===== src/rtl/contador_programa_if.sv =====
// rtl/contador_programa_if.sv - fetch-side bus between the program counter and its pipeline/imem neighbours
interface contador_programa_if #(
  parameter int WIDTH = 32
);
  logic             stall;
  logic             redirect_valid;
  logic [WIDTH-1:0] redirect_addr;
  logic [WIDTH-1:0] pc_plus4;
  logic [WIDTH-1:0] pc_out;
  logic             imem_req;
  logic             imem_ready;
  logic             fetch_valid;
  logic             misalign;

  // master: the program counter itself; slave: pipeline, adder and instruction memory
  modport master (
    input  stall, redirect_valid, redirect_addr, pc_plus4, imem_ready,
    output pc_out, imem_req, fetch_valid, misalign
  );

  modport slave (
    output stall, redirect_valid, redirect_addr, pc_plus4, imem_ready,
    input  pc_out, imem_req, fetch_valid, misalign
  );
endinterface


===== src/rtl/contador_programa.sv =====
// rtl/contador_programa.sv - fetch program counter with BOOT/REQ/HALT sequencing; FETCH_COUNT_EN adds fetch_count
module contador_programa #(
  parameter int               WIDTH      = 32,
  parameter logic [WIDTH-1:0] RESET_ADDR = '0
) (
  input  logic                 CLK,
  input  logic                 RST,
  contador_programa_if.master  bus
`ifdef FETCH_COUNT_EN
  ,
  output logic [WIDTH-1:0]     fetch_count
`endif
);

  localparam logic [1:0] BOOT = 2'd0;
  localparam logic [1:0] REQ  = 2'd1;
  localparam logic [1:0] HALT = 2'd2;

  logic [1:0]       state;
  logic [WIDTH-1:0] pc;
  logic             misalign_q;
  logic             req;
  logic             accepted;

  // Request is withdrawn the same cycle a stall or redirect shows up, so nothing is fetched from a stale PC
  assign req      = (state == REQ) && !bus.stall && !bus.redirect_valid;
  assign accepted = req && bus.imem_ready;

  assign bus.pc_out      = pc;
  assign bus.imem_req    = req;
  assign bus.fetch_valid = accepted;
  assign bus.misalign    = misalign_q;

  always_ff @(posedge CLK) begin
    if (RST) begin
      state      <= BOOT;
      pc         <= RESET_ADDR;
      misalign_q <= 1'b0;
    end else begin
      case (state)
        BOOT: state <= REQ;
        REQ: begin
          if (bus.redirect_valid) begin
            if (bus.redirect_addr[1:0] == 2'b00) begin
              pc <= bus.redirect_addr;
            end else begin
              misalign_q <= 1'b1;
              state      <= HALT;
            end
          end else if (!bus.stall && accepted) begin
            pc <= bus.pc_plus4;
          end
        end
        HALT: state <= HALT;
        default: state <= HALT;
      endcase
    end
  end

`ifdef FETCH_COUNT_EN
  // fetch_valid is never raised in HALT, which is what freezes the count there
  always_ff @(posedge CLK) begin
    if (RST) begin
      fetch_count <= '0;
    end else if (accepted) begin
      fetch_count <= fetch_count + 1'b1;
    end
  end
`endif

endmodule


===== src/flat_wrapper.sv =====
// flat-port wrapper written by rule: the top's interface ports become plain ports
module contador_programa_flat 
#(
  parameter int               WIDTH      = 32,
  parameter logic [WIDTH-1:0] RESET_ADDR = '0
)
  (CLK, RST, bus_stall, bus_redirect_valid, bus_redirect_addr, bus_pc_plus4, bus_imem_ready, bus_pc_out, bus_imem_req, bus_fetch_valid, bus_misalign);
  contador_programa_if #(.WIDTH(WIDTH)) bus_i ();
  input  logic CLK;
  input  logic RST;
  input wire logic [$bits(bus_i.stall)-1:0] bus_stall;
  input wire logic [$bits(bus_i.redirect_valid)-1:0] bus_redirect_valid;
  input wire logic [$bits(bus_i.redirect_addr)-1:0] bus_redirect_addr;
  input wire logic [$bits(bus_i.pc_plus4)-1:0] bus_pc_plus4;
  input wire logic [$bits(bus_i.imem_ready)-1:0] bus_imem_ready;
  output wire logic [$bits(bus_i.pc_out)-1:0] bus_pc_out;
  output wire logic [$bits(bus_i.imem_req)-1:0] bus_imem_req;
  output wire logic [$bits(bus_i.fetch_valid)-1:0] bus_fetch_valid;
  output wire logic [$bits(bus_i.misalign)-1:0] bus_misalign;
  assign bus_i.stall = bus_stall;
  assign bus_i.redirect_valid = bus_redirect_valid;
  assign bus_i.redirect_addr = bus_redirect_addr;
  assign bus_i.pc_plus4 = bus_pc_plus4;
  assign bus_i.imem_ready = bus_imem_ready;
  assign bus_pc_out = bus_i.pc_out;
  assign bus_imem_req = bus_i.imem_req;
  assign bus_fetch_valid = bus_i.fetch_valid;
  assign bus_misalign = bus_i.misalign;
  contador_programa #(.WIDTH(WIDTH), .RESET_ADDR(RESET_ADDR)) u_core (.CLK(CLK), .RST(RST), .bus(bus_i));
endmodule

===== config.mk =====
export PLATFORM = ihp-sg13g2
export DESIGN_NAME = contador_programa_flat
export DESIGN_NICKNAME = d
export VERILOG_FILES = /design/src/rtl/contador_programa_if.sv /design/src/rtl/contador_programa.sv /design/src/flat_wrapper.sv
export SDC_FILE = /design/constraint.sdc
export NUM_CORES = 1
export LEC_CHECK = 0
export BUFFER_PORTS_ARGS = -buffer_cell sg13g2_buf_2
export CORE_MARGIN = 20
export CORE_UTILIZATION = 25
export CTS_BUF_LIST = sg13g2_buf_8
export CTS_CLUSTER_SIZE = 5
export DETAILED_ROUTE_END_ITERATION = 10
export PLACE_DENSITY = 0.54
export SYNTH_ARGS = -nofsm -noshare
export SYNTH_HDL_FRONTEND = slang
export SYNTH_SLANG_ARGS = --single-unit
export TNS_END_PERCENT = 20

===== constraint.sdc =====
create_clock -name CLK -period 0.8 [get_ports CLK]
set_input_delay 0.04 -clock CLK [delete_from_list [all_inputs] [get_ports CLK]]
set_output_delay 0.04 -clock CLK [all_outputs]
set_load 0.02 [all_outputs]

### After elaboration in Yosys (flattened, before gate mapping)

Index checks and enable logic that the tools add are counted.

* input port bits: 69
* register bits after elaboration: 35

* bitwise gates (word level): 1
* equal/unequal tests: 4
* reductions and logical operators: 12
* multiplexer cells: 6

Operators by type and width (number)
* $mux W32: 3
* $reduce_and A3 Y1: 2
* $logic_and A1 B1 Y1: 4
* $logic_not A2 Y1: 2
* $mux W2: 2
* $ne A2 B2 Y1 const B: 2
* $pmux W2 S2: 1
* $eq A2 B1 Y1 const B: 1
* $logic_not A1 Y1: 2
* $ne A2 B1 Y1 const B: 1
* $reduce_and A2 Y1: 1
* $reduce_bool A2 Y1: 1
* $not A1 Y1: 1

### Logic depth before layout (Yosys ltp)

Gate-level depths: netlist (run 1).

* word-level depth: 7
* gate-level depth with buffers: 6
* mapped depth without buffers: 4

### Worst setup path after synthesis (run 1)

No wires, ideal clock.

* path kind: register to register
* start: register u_core.state[0]
* end: register u_core.pc[10], in the netlist u_core.bus.pc_out[10]
* path buffers: 2
* setup time: 139 ps
* data required time: 661 ps
* arrival: 756 ps
* period minus slack after synthesis: 895 ps
* cell stages (with the launch flop): 7
* path slack: -95 ps
* cell sequence: dfrbpq_1 nor2b_1 and2_1 buf_2 nand2b_2 buf_4 a221oi_1

* cells in the longest elaborated chain, start to end: 7

RTL lines
* start: declaration: line contador_programa.sv:19 `logic [1:0] state;`
* start signal: assignment: line contador_programa.sv:36 `state <= BOOT;`
* start signal: assignment: line contador_programa.sv:41 `BOOT: state <= REQ;`
* start signal: assignment: line contador_programa.sv:48 `state <= HALT;`
* $eq A2 B1 Y1 (*): line contador_programa.sv:26, contador_programa.sv:40
* $logic_and A1 B1 Y1 (2 in series): line contador_programa.sv:26 `assign req = (state == REQ) && !bus.stall && !bus.redirect_valid;`
* $logic_and A1 B1 Y1: line contador_programa.sv:27 `assign accepted = req && bus.imem_ready;`
* $logic_and A1 B1 Y1: line contador_programa.sv:50 `end else if (!bus.stall && accepted) begin`
* $reduce_bool A2 Y1 (no line)
* $reduce_and A3 Y1 (no line) (*)
* end signal: assignment: line contador_programa.sv:45 `pc <= bus.redirect_addr;`
* end signal: assignment: line contador_programa.sv:51 `pc <= bus.pc_plus4;`
* end: declaration: line contador_programa.sv:20 `logic [WIDTH-1:0] pc;`

Mark *: on every way between the ends. The rest lies on a longest branch, timed or not.
A chain may end at the register's enable or synchronous reset.

### Worst setup path after layout (run 1)

* start: register u_core.state[0]
* end: register u_core.pc[9], in the netlist u_core.bus.pc_out[9]

Same word-level chain as after synthesis.

==> load_flow_metrics.sql, run 1 <==
INSERT INTO impl_metrics (metric_group, metric, value, unit) VALUES
('routing', 'routed_wire_length_per_instance', '23.2', 'um'),
('global_route', 'overall_global_routing_resource_usage', '5.15', '%'),
('timing', 'timing.final.hold_violations', '0', ''),
('timing', 'final.setup_skew', '0.00170', 'ns'),
('timing', 'drv_fanout', '0', ''),
('cts', 'cts_root_buf', 'buf_8', ''),
('timing', 'post-route-worst-setup-slack', '-0.127', 'ns'),
('synth', 'synth-xor-area-share', '0', '%'),
('routing', 'drt_iter0_drc', '43', ''),
('synth', 'postSynthCellCount', '231', ''),
('flow_run', 'drv.max_cap_violation_count', '0', ''),
('global_route', 'grt_pass1_vias', '2162', ''),
('placed_design', 'numPlacedInstances', '395', ''),
('synth', 'post-synth-top-area-fraction', '48.6', '%'),
('global_route', 'global_route_wire_length_before_repair', '14.3', 'mm'),
('pwr', 'power_leakage', '526', 'nW'),
('timing', 'fin_worst_hold_slack', '0.0277', 'ns'),
('setup_path', 'criticalPathCategory', 'register to register', ''),
('layout', 'antennaDiodeCount', '0', ''),
('timing', 'slew_headroom', '93.7', '%'),
('status', 'run_status', 'complete, but fails checks', ''),
('timing', 'final-max-slew-violation-count', '0', ''),
('synth', 'synth.top_cells.by_area', 'dfrbpq_1 (49%), a221oi_1 (12%), o21ai_1 (8.5%)', ''),
('setup_path', 'arrival', '0.95', 'ns'),
('synth', 'yosys.area_share.simple', '19.4', '%'),
('synth', 'leading_area_contributor_after_synthesis', 'dfrbpq_1', ''),
('status', 'failed_checks', 'negative setup slack', ''),
('layout', 'fraction_of_layout_instances_using_a_drive_strength_above_1', '36.6', '%'),
('routing', 'viasPerCell', '4.77', ''),
('timing', 'achievable-frequency', '1.08', 'GHz'),
('timing', 'period_minus_slack', '0.927', 'ns'),
('timing', 'setup_violations', '34', ''),
('placed_design', 'gp_congestion', '0.552', ''),
('timing', 'timing.final.crit_share', '116', '%'),
('routing', 'metal3_length', '4.10', 'mm'),
('placed_design', 'place_worst_setup_slack', '-0.298', 'ns'),
('die', 'n_tap_cell', '0', ''),
('routing', 'overall_routed_net_length', '9.64', 'mm'),
('cts', 'clockBufferDepth', '2', ''),
('synth', 'synthFlopType', 'dfrbpq_1', ''),
('layout', 'finish.utilization', '41.0', '%'),
('setup_path', 'critPathLaunchType', 'register', ''),
('global_route', 'globalRoute.totalOverflow', '0', ''),
('synth', 'yosysMostFrequentCell', 'dfrbpq_1', ''),
('die', 'rows', '30', ''),
('die', 'core', '13400', 'um2'),
('die', 'die_outline_height', '159', 'um'),
('global_route', 'antenna_found_initial', '0', ''),
('synth', 'yosys_synthesis_warning_count', '1', ''),
('timing', 'grt_setup_unrepaired', 'yes', ''),
('cts', 'clock_h_tree_levels', '3', ''),
('synth', 'synth_area', '3530', 'um2'),
('setup_path', 'crit_fanout', '7', ''),
('global_route', 'pin_count_of_the_biggest_net_entering_global_routing', '9', ''),
('synth', 'ys_seq_area_share', '48.6', '%'),
('placed_design', 'number_of_buffers_added_on_ports', '103', ''),
('pwr', 'max-vdd-ir-drop', '0.00889', 'V'),
('placed_design', 'hpwl', '8.04', 'mm'),
('synth', 'syn_avg_cell_area', '15.3', 'um2'),
('synth', 'synthDistinctLibCells', '17', ''),
('routing', 'number_of_routed_nets_with_antenna_violations', '0', ''),
('die', 'die-area', '25200', 'um2'),
('synth', 'synth_compound_gate_area_share', '21.9', '%'),
('synth', 'yosys_register_bits', '35', ''),
('cts', 'cts.clk_slew.worst_paths', '0.03', 'ns'),
('pwr', 'cellPowerDensity', '845', 'nW/um2'),
('die', 'io_pins', '104', ''),
('layout', 'finish.net_count', '481', ''),
('die', 'fp.dieW', '159', 'um'),
('routing', 'metal4WireLength', '68', 'um'),
('routing', 'drt_drc_violations_left', '0', '');
[metal layers]
metal	vias up	global-route usage [%]	share of wire, %
Metal4	2	0	0.71
Metal5	-	0	0
Metal1	1141	-	-
Metal3	12	8.18	43
Metal2	823	13.0	57
[report_power, final]
part / internal [mW] / switching (mW) / total (mW)
Sequential: 2.53 / 0.0359 / 2.56
Clock: 0.843 / 0.503 / 1.35
Combinational: 0.395 / 0.358 / 0.753
[state kept, by name (all words and copies together), names as in the netlist]
| register | count |
|---|---|
| u_core.bus.pc_out | 32 |
| u_core.bus.misalign | 1 |
| u_core.state | 2 |
[worst max-delay path: stages (launching register included)]
cell and delay (ns):
dfrbpq_1 0.18, nor2b_2 0.10, and2_1 0.11, nand2b_2 0.07, buf_4 0.10, buf_2 0.08
a221oi_1 0.14
[kinds of logic (layout without fill, tap and decap cells)]
logic type             after synthesis  after routing
and+or+nand+nor                     76             76
other                                1             35
AOI/OAI and AO/OA                   67             67
DFF                                 35             35
buffers and inverters               52            202
[cell type report]
cell class / count / area, um2
timing repair buffer: 158 / 1650
inverter: 30 / 163
clock inverter: 5 / 27.2
fill: 877 / 7930
tie: 35 / 254
clock buffer: 9 / 212
sequential: 35 / 1720
multi-input combinational: 143 / 1500
[cells in the final DEF (no fill, tap or decap), types with 17 or more instances in the layout]
cell type | Yosys | routed
dfrbpq_1 | 35 | 34
or2_1 | 30 | 30
tiehi | 1 | 35
a221oi_1 | 30 | 30
nand2b_1 | 32 | 31
buf_8 | 0 | 17
buf_2 | 3 | 116
buf_1 | 16 | 25
inv_1 | 30 | 35
o21ai_1 | 33 | 33
[worst paths after layout]
| path | from | end | slack (ns) | depth (start not counted) |
|---|---|---|---|---|
| max | u_core.state[0] | u_core.bus.pc_out[9] | -0.13 | 6 |
| min | RST | u_core.bus.pc_out[19] | 0.03 | 2 |
| max reg2reg | u_core.state[0] | u_core.bus.pc_out[9] | -0.13 | 6 |
| min reg2reg | u_core.bus.misalign | u_core.bus.misalign | 0.29 | 2 |
[metrics by stage]
| stage | power (mW) | area, um2 |
|---|---|---|
| after floorplan | 2.93 | 3780 |
| after global placement | 3.29 | 5090 |
| after detailed placement | 3.30 | 5110 |
| after CTS | 4.68 | 5420 |
| after global routing | 4.85 | 5510 |
| final | 4.66 | 5510 |
[repair_timing]
item,CTS,global route
gates resized for setup,5,13
hold buffers,0,0
pin swaps,12,10
setup buffers,5,1
setup endpoints to repair,34,35
No activity file was read; power rests on OpenSTA's default activity.
==> inputs of run 2 (changes only) <==
CORE_UTILIZATION = 35   (was 25)
PLACE_DENSITY = 0.7   (was 0.54)
==> load_flow_metrics.sql, run 2 (synthesized netlist as in run 1, its figures left out) <==
INSERT INTO impl_metrics (metric_group, metric, value, unit) VALUES
('layout', 'final_common_cell', 'buf_2', ''),
('routing', 'wl_metal2', '4.90', 'mm'),
('global_route', 'pin_count_of_the_biggest_net_entering_global_routing', '9', ''),
('setup_path', 'critPathLaunchType', 'register', ''),
('setup_path', 'criticalPathCategory', 'register to register', ''),
('routing', 'number_of_routed_nets_with_antenna_violations', '0', ''),
('setup_path', 'crit_fanout', '8', ''),
('cts', 'clock_h_tree_levels', '3', ''),
('status', 'failed_checks', 'negative setup slack', ''),
('cts', 'cts.clk_slew.worst_paths', '0.03', 'ns'),
('hold_path', 'min-delay-start', 'bus_pc_plus4[0]', ''),
('die', 'n_tap_cell', '0', ''),
('routing', 'drt_drc_violations_left', '0', ''),
('pwr', 'power.net_switching', '0.881', 'mW'),
('setup_path', 'critPathRequiredTime', '0.82', 'ns'),
('layout', 'final_cell_mix', 'buf_2 (119), inv_1 (35), dfrbpq_1 (35), tiehi (35), o21ai_1 (33)', ''),
('timing', 'post-route-worst-setup-slack', '-0.150', 'ns'),
('pwr', 'power_leakage', '286', 'nW'),
('timing', 'slew_headroom', '94.1', '%'),
('flow_run', 'drv.max_cap_violation_count', '0', ''),
('die', 'die-area', '19700', 'um2'),
('die', 'starting_density_of_the_core', '37.4', '%'),
('global_route', 'globalRoute.totalOverflow', '0', ''),
('timing', 'setup_violations', '34', ''),
('pwr', 'power.share.switching', '19.1', '%'),
('timing', 'fin_worst_hold_slack', '0.0503', 'ns'),
('layout', 'area.growth.synth_to_final', '52.3', '%'),
('timing', 'timing.final.crit_share', '119', '%'),
('layout', 'antennaDiodeCount', '0', ''),
('routing', 'overall_routed_net_length', '9.19', 'mm'),
('routing', 'viasPerCell', '4.93', ''),
('hold_path', 'holdCritPathClass', 'primary input to register', ''),
('setup_path', 'worstSetupEndpointType', 'register', ''),
('global_route', 'overall_global_routing_resource_usage', '6.34', '%'),
('global_route', 'grt.metal2_usage', '15.5', '%'),
('layout', 'finish.utilization', '56.9', '%'),
('routing', 'routed_wire_length_per_instance', '22.4', 'um'),
('pwr', 'power.total', '4.62', 'mW'),
('die', 'fp.dieW', '140', 'um'),
('timing', 'fin_setup_tns', '-3.20', 'ns'),
('routing', 'metal3_length', '4.18', 'mm'),
('placed_design', 'number_of_buffers_added_on_ports', '103', ''),
('placed_design', 'gp_congestion', '0.542', ''),
('cts', 'cts_sinks', '35', ''),
('layout', 'fraction_of_layout_instances_using_a_drive_strength_above_1', '35.1', '%'),
('setup_path', 'arrival', '0.97', 'ns'),
('cts', 'clockBufferDepth', '2', ''),
('pwr', 'clock_power_share', '28.8', '%'),
('placed_design', 'place_worst_setup_slack', '-0.122', 'ns'),
('pwr', 'cellPowerDensity', '861', 'nW/um2'),
('timing', 'achievable-frequency', '1.05', 'GHz'),
('pwr', 'power_frac_seq', '55.4', '%'),
('cts', 'cts-buffers-inserted', '9', ''),
('layout', 'finish.net_count', '476', ''),
('routing', 'drt_iter0_drc', '61', ''),
('global_route', 'gr-usage-metal3', '10.5', '%'),
('setup_path', 'ff2ff_setup_slack', '-0.15', 'ns'),
('placed_design', 'placed_area', '5020', 'um2'),
('global_route', 'grt_pass1_vias', '2199', ''),
('setup_path', 'reg2reg_from', 'u_core.state[0]', ''),
('pwr', 'internal_power', '3.74', 'mW'),
('die', 'io_pins', '104', ''),
('die', 'rows', '25', ''),
('status', 'run_status', 'complete, but fails checks', ''),
('routing', 'vias', '2022', ''),
('timing', 'final-max-slew-violation-count', '0', ''),
('timing', 'tightest_slew', '0.148', 'ns'),
('pwr', 'max-vdd-ir-drop', '0.00799', 'V'),
('global_route', 'grt_use_metal4', '0', '%'),
('cts', 'worst_skew_pair.late_latency', '0.17', 'ns'),
('timing', 'final.setup_skew', '0.00237', 'ns'),
('layout', 'instances_no_fill', '410', ''),
('cts', 'tritoncts_clock_tree', 'done', ''),
('global_route', 'antenna_found_initial', '0', ''),
('layout', 'largest_reg_flops', '32', ''),
('layout', 'final_cell_area', '5370', 'um2'),
('die', 'core', '9430', 'um2'),
('timing', 'drv_fanout', '0', ''),
('placed_design', 'hpwl', '7.77', 'mm'),
('setup_path', 'setup.worst_path.start', 'u_core.state[0]', ''),
('global_route', 'global_route_wire_length_before_repair', '13.6', 'mm'),
('timing', 'timing.final.hold_violations', '0', ''),
('routing', 'detailedRoute.firstPassIterationCount', '4', ''),
('pwr', 'comb_power_share', '15.8', '%'),
('cts', 'cts_root_buf', 'buf_8', ''),
('timing', 'grt_setup_unrepaired', 'yes', ''),
('placed_design', 'numPlacedInstances', '391', ''),
('routing', 'metal4WireLength', '112', 'um'),
('global_route', 'grt_most_used_layer', 'Metal2', ''),
('timing', 'period_minus_slack', '0.950', 'ns'),
('die', 'die_outline_height', '140', 'um');
run 2: what timing repair did:
action | 4_1_cts | 5_1_grt
setup buffers | 2 | 3
hold buffers | 0 | 0
gates resized for setup | 3 | 7
setup endpoints to repair | 32 | 34
pin swaps | 16 | 18
run 2: metal layers:
| metal | part of all wire [%] | vias to the layer above |
|---|---|---|
| Metal5 | 0 | - |
| Metal4 | 1.2 | 0 |
| Metal3 | 45 | 12 |
| Metal2 | 53 | 880 |
| Metal1 | - | 1130 |
run 2: power groups by stage:
stage | Combinational, mW | Clock, mW | Sequential, mW
6_report | 0.729 | 1.33 | 2.56
5_1_grt | 0.795 | 1.42 | 2.57
4_1_cts | 0.707 | 1.36 | 2.56
3_5_place_dp | 0.696 | 0 | 2.58
3_3_place_gp | 0.682 | 0 | 2.58
2_1_floorplan | 0.292 | 0 | 2.64
run 2: critical path: stages (launching register included):
cell	delay, ns
dfrbpq_1	0.18
nor2b_2	0.10
and2_1	0.10
nand2b_2	0.08
buf_8	0.10
buf_8	0.08
a221oi_1	0.15
run 2: path summary, 6_finish.rpt:
check,cells past startpoint,to
worst max-delay path,6,u_core.bus.pc_out[23]
worst min-delay path,3,u_core.bus.pc_out[0]
worst max register to register,6,u_core.bus.pc_out[23]
worst min register to register,2,u_core.bus.misalign
run 2: cell type report:
class	count	area, um2
Multi-Input combinational cell	143	1480
Tie cell	35	254
Clock inverter	5	27.2
Sequential cell	35	1710
Clock buffer	9	212
Inverter	30	163
Timing Repair Buffer	153	1520
Fill cell	535	4060
==> inputs of run 3 (changes only) <==
PLACE_DENSITY = 0.62   (was 0.7)
==> load_flow_metrics.sql, run 3 (synthesized netlist as in run 1, its figures left out) <==
INSERT INTO impl_metrics (metric_group, metric, value, unit) VALUES
('setup_path', 'arrival', '0.94', 'ns'),
('setup_path', 'delay_of_the_slowest_cell_on_the_worst_path', '0.18', 'ns'),
('layout', 'final_cell_mix', 'buf_2 (113), inv_1 (35), tiehi (35), dfrbpq_1 (34), o21ai_1 (33)', ''),
('die', 'starting_density_of_the_core', '37.4', '%'),
('setup_path', 'critPathLaunchType', 'register', ''),
('routing', 'viasPerCell', '4.80', ''),
('layout', 'finish.net_count', '483', ''),
('pwr', 'power_leakage', '287', 'nW'),
('timing', 'tightest_slew', '0.160', 'ns'),
('setup_path', 'critPathRequiredTime', '0.83', 'ns'),
('die', 'rows', '25', ''),
('hold_path', 'holdCritPathClass', 'primary input to register', ''),
('timing', 'final-max-slew-violation-count', '0', ''),
('timing', 'timing.final.hold_violations', '0', ''),
('global_route', 'globalRoute.totalOverflow', '0', ''),
('layout', 'instances_no_fill', '417', ''),
('routing', 'detailedRoute.firstPassIterationCount', '4', ''),
('global_route', 'antenna_found_initial', '0', ''),
('setup_path', 'critical_path.slowest_cell', 'dfrbpq_1', ''),
('pwr', 'max-vdd-ir-drop', '0.00697', 'V'),
('pwr', 'power.net_switching', '0.871', 'mW'),
('global_route', 'grt_pass1_vias', '2132', ''),
('setup_path', 'worst_path_dominant_cell_family', 'simple AND/OR/NAND/NOR gates', ''),
('layout', 'final_common_cell', 'buf_2', ''),
('layout', 'finish.utilization', '57.3', '%'),
('timing', 'period_minus_slack', '0.914', 'ns'),
('layout', 'largest_reg_flops', '32', ''),
('status', 'failed_checks', 'negative setup slack', ''),
('die', 'fp.dieW', '140', 'um'),
('cts', 'cts_sinks', '35', ''),
('die', 'die_outline_height', '140', 'um'),
('timing', 'drv_fanout', '0', ''),
('setup_path', 'critical_path.n_buffers_inverters', '2', ''),
('timing', 'slew_headroom', '93.6', '%'),
('routing', 'drt_iter0_drc', '119', ''),
('timing', 'achievable-frequency', '1.09', 'GHz'),
('placed_design', 'numPlacedInstances', '398', ''),
('timing', 'fin_setup_tns', '-2.65', 'ns'),
('global_route', 'pin_count_of_the_biggest_net_entering_global_routing', '9', ''),
('routing', 'drt_drc_violations_left', '0', ''),
('cts', 'cts_root_buf', 'buf_8', ''),
('layout', 'fill_cells', '536', ''),
('pwr', 'power.total', '4.61', 'mW'),
('placed_design', 'number_of_buffers_added_on_ports', '103', ''),
('die', 'n_tap_cell', '0', ''),
('die', 'core', '9430', 'um2'),
('cts', 'cts-buffers-inserted', '9', ''),
('status', 'run_status', 'complete, but fails checks', ''),
('die', 'die-area', '19700', 'um2'),
('layout', 'antennaDiodeCount', '0', ''),
('placed_design', 'hpwl', '7.69', 'mm'),
('setup_path', 'reg2regPathDepth', '6', ''),
('cts', 'clockBufferDepth', '2', ''),
('routing', 'vias', '2001', ''),
('pwr', 'power_frac_seq', '55.7', '%'),
('placed_design', 'gp_congestion', '0.543', ''),
('global_route', 'global_route_wire_length_before_repair', '13.7', 'mm'),
('timing', 'post-route-worst-setup-slack', '-0.114', 'ns'),
('routing', 'routed_wire_length_per_instance', '21.9', 'um'),
('cts', 'cts_hold_repair.buffers', '0', ''),
('pwr', 'clock_power_share', '28.8', '%'),
('setup_path', 'worstSetupEndpointType', 'register', ''),
('setup_path', 'cp_cell_sequence', 'nor2b_2, and2_1, nand2b_2, buf_4, buf_8, a221oi_1', ''),
('cts', 'cts.clk_slew.worst_paths', '0.03', 'ns'),
('pwr', 'internal_power', '3.74', 'mW'),
('setup_path', 'crit_cells', '6', ''),
('setup_path', 'criticalPathCategory', 'register to register', ''),
('placed_design', 'place_worst_setup_slack', '-0.137', 'ns'),
('layout', 'area.growth.synth_to_final', '53.3', '%'),
('layout', 'fraction_of_layout_instances_using_a_drive_strength_above_1', '34.3', '%'),
('cts', 'tritoncts_clock_tree', 'done', ''),
('routing', 'overall_routed_net_length', '9.13', 'mm'),
('setup_path', 'crit_fanout', '8', ''),
('timing', 'final.setup_skew', '0.00298', 'ns'),
('cts', 'clock_h_tree_levels', '3', ''),
('timing', 'grt_setup_unrepaired', 'yes', ''),
('flow_run', 'drv.max_cap_violation_count', '0', ''),
('die', 'io_pins', '104', ''),
('pwr', 'cellPowerDensity', '852', 'nW/um2'),
('pwr', 'comb_power_share', '15.6', '%'),
('routing', 'number_of_routed_nets_with_antenna_violations', '0', ''),
('hold_path', 'hold_depth', '3', ''),
('pwr', 'power.share.switching', '18.9', '%'),
('timing', 'setup_violations', '35', ''),
('timing', 'timing.final.crit_share', '114', '%'),
('cts', 'worst_skew_pair.late_latency', '0.17', 'ns'),
('global_route', 'overall_global_routing_resource_usage', '6.34', '%');
run 3: changes by cell type in the layout (fill, tap and decap cells not counted), moves of 2 or more:
cell,before,now
buf_8,15,18
buf_16,2,0
buf_2,119,113
buf_4,3,6
buf_1,23,32
run 3: power by group through the flow:
stage | registers [mW] | clock network (mW) | logic [mW]
6_report | 2.56 | 1.33 | 0.717
5_1_grt | 2.57 | 1.42 | 0.785
4_1_cts | 2.56 | 1.35 | 0.720
3_5_place_dp | 2.58 | 0 | 0.704
3_3_place_gp | 2.58 | 0 | 0.697
2_1_floorplan | 2.64 | 0 | 0.292
run 3: final timing paths:
path                        from                     to  slack (ns)
min              bus_pc_plus4[0]   u_core.bus.pc_out[0]        0.05
max reg2reg      u_core.state[0]  u_core.bus.pc_out[17]       -0.11
min reg2reg  u_core.bus.misalign    u_core.bus.misalign        0.29
max              u_core.state[0]  u_core.bus.pc_out[17]       -0.11
run 3: layout make-up:
cell class	count	area (um2)	area share [%]
Sequential cell	35	1720	31.7
Timing Repair Buffer	160	1560	28.8
Multi-Input combinational cell	143	1480	27.3
Tie cell	35	254	4.70
Clock buffer	9	212	3.93
Inverter	30	163	3.02
Clock inverter	5	27.2	0.503
run 3: per-stage QoR:
step / instance area, um2 / hold WS (ns)
floorplan: 3780 / 0.139
global placement: 5090 / 0.215
detailed placement: 5090 / 0.216
CTS: 5400 / 0.0409
global route: 5410 / 0.0496
finish: 5410 / 0.0483
run 3: per-layer routing:
layer	GRT usage (%)	up-vias	share of wire, %	routed length [um]
Metal2	14.9	839	51	4690
Metal3	10.9	20	48	4390
Metal4	0	0	0.59	54
Metal1	-	1142	-	-
Metal5	0	-	0	0
run 3: tightest hold or removal path, stage by stage:
cell and delay (ns):
buf_2 0.06, nand2_1 0.03, a21oi_1 0.05
run 3: what timing repair did:
item                                    CTS  global route
hold endpoints to repair                  0             0
setup buffers                             5             0
pin swaps                                 7             4
endpoints found under the setup margin   32            36
resized for setup                         7             2
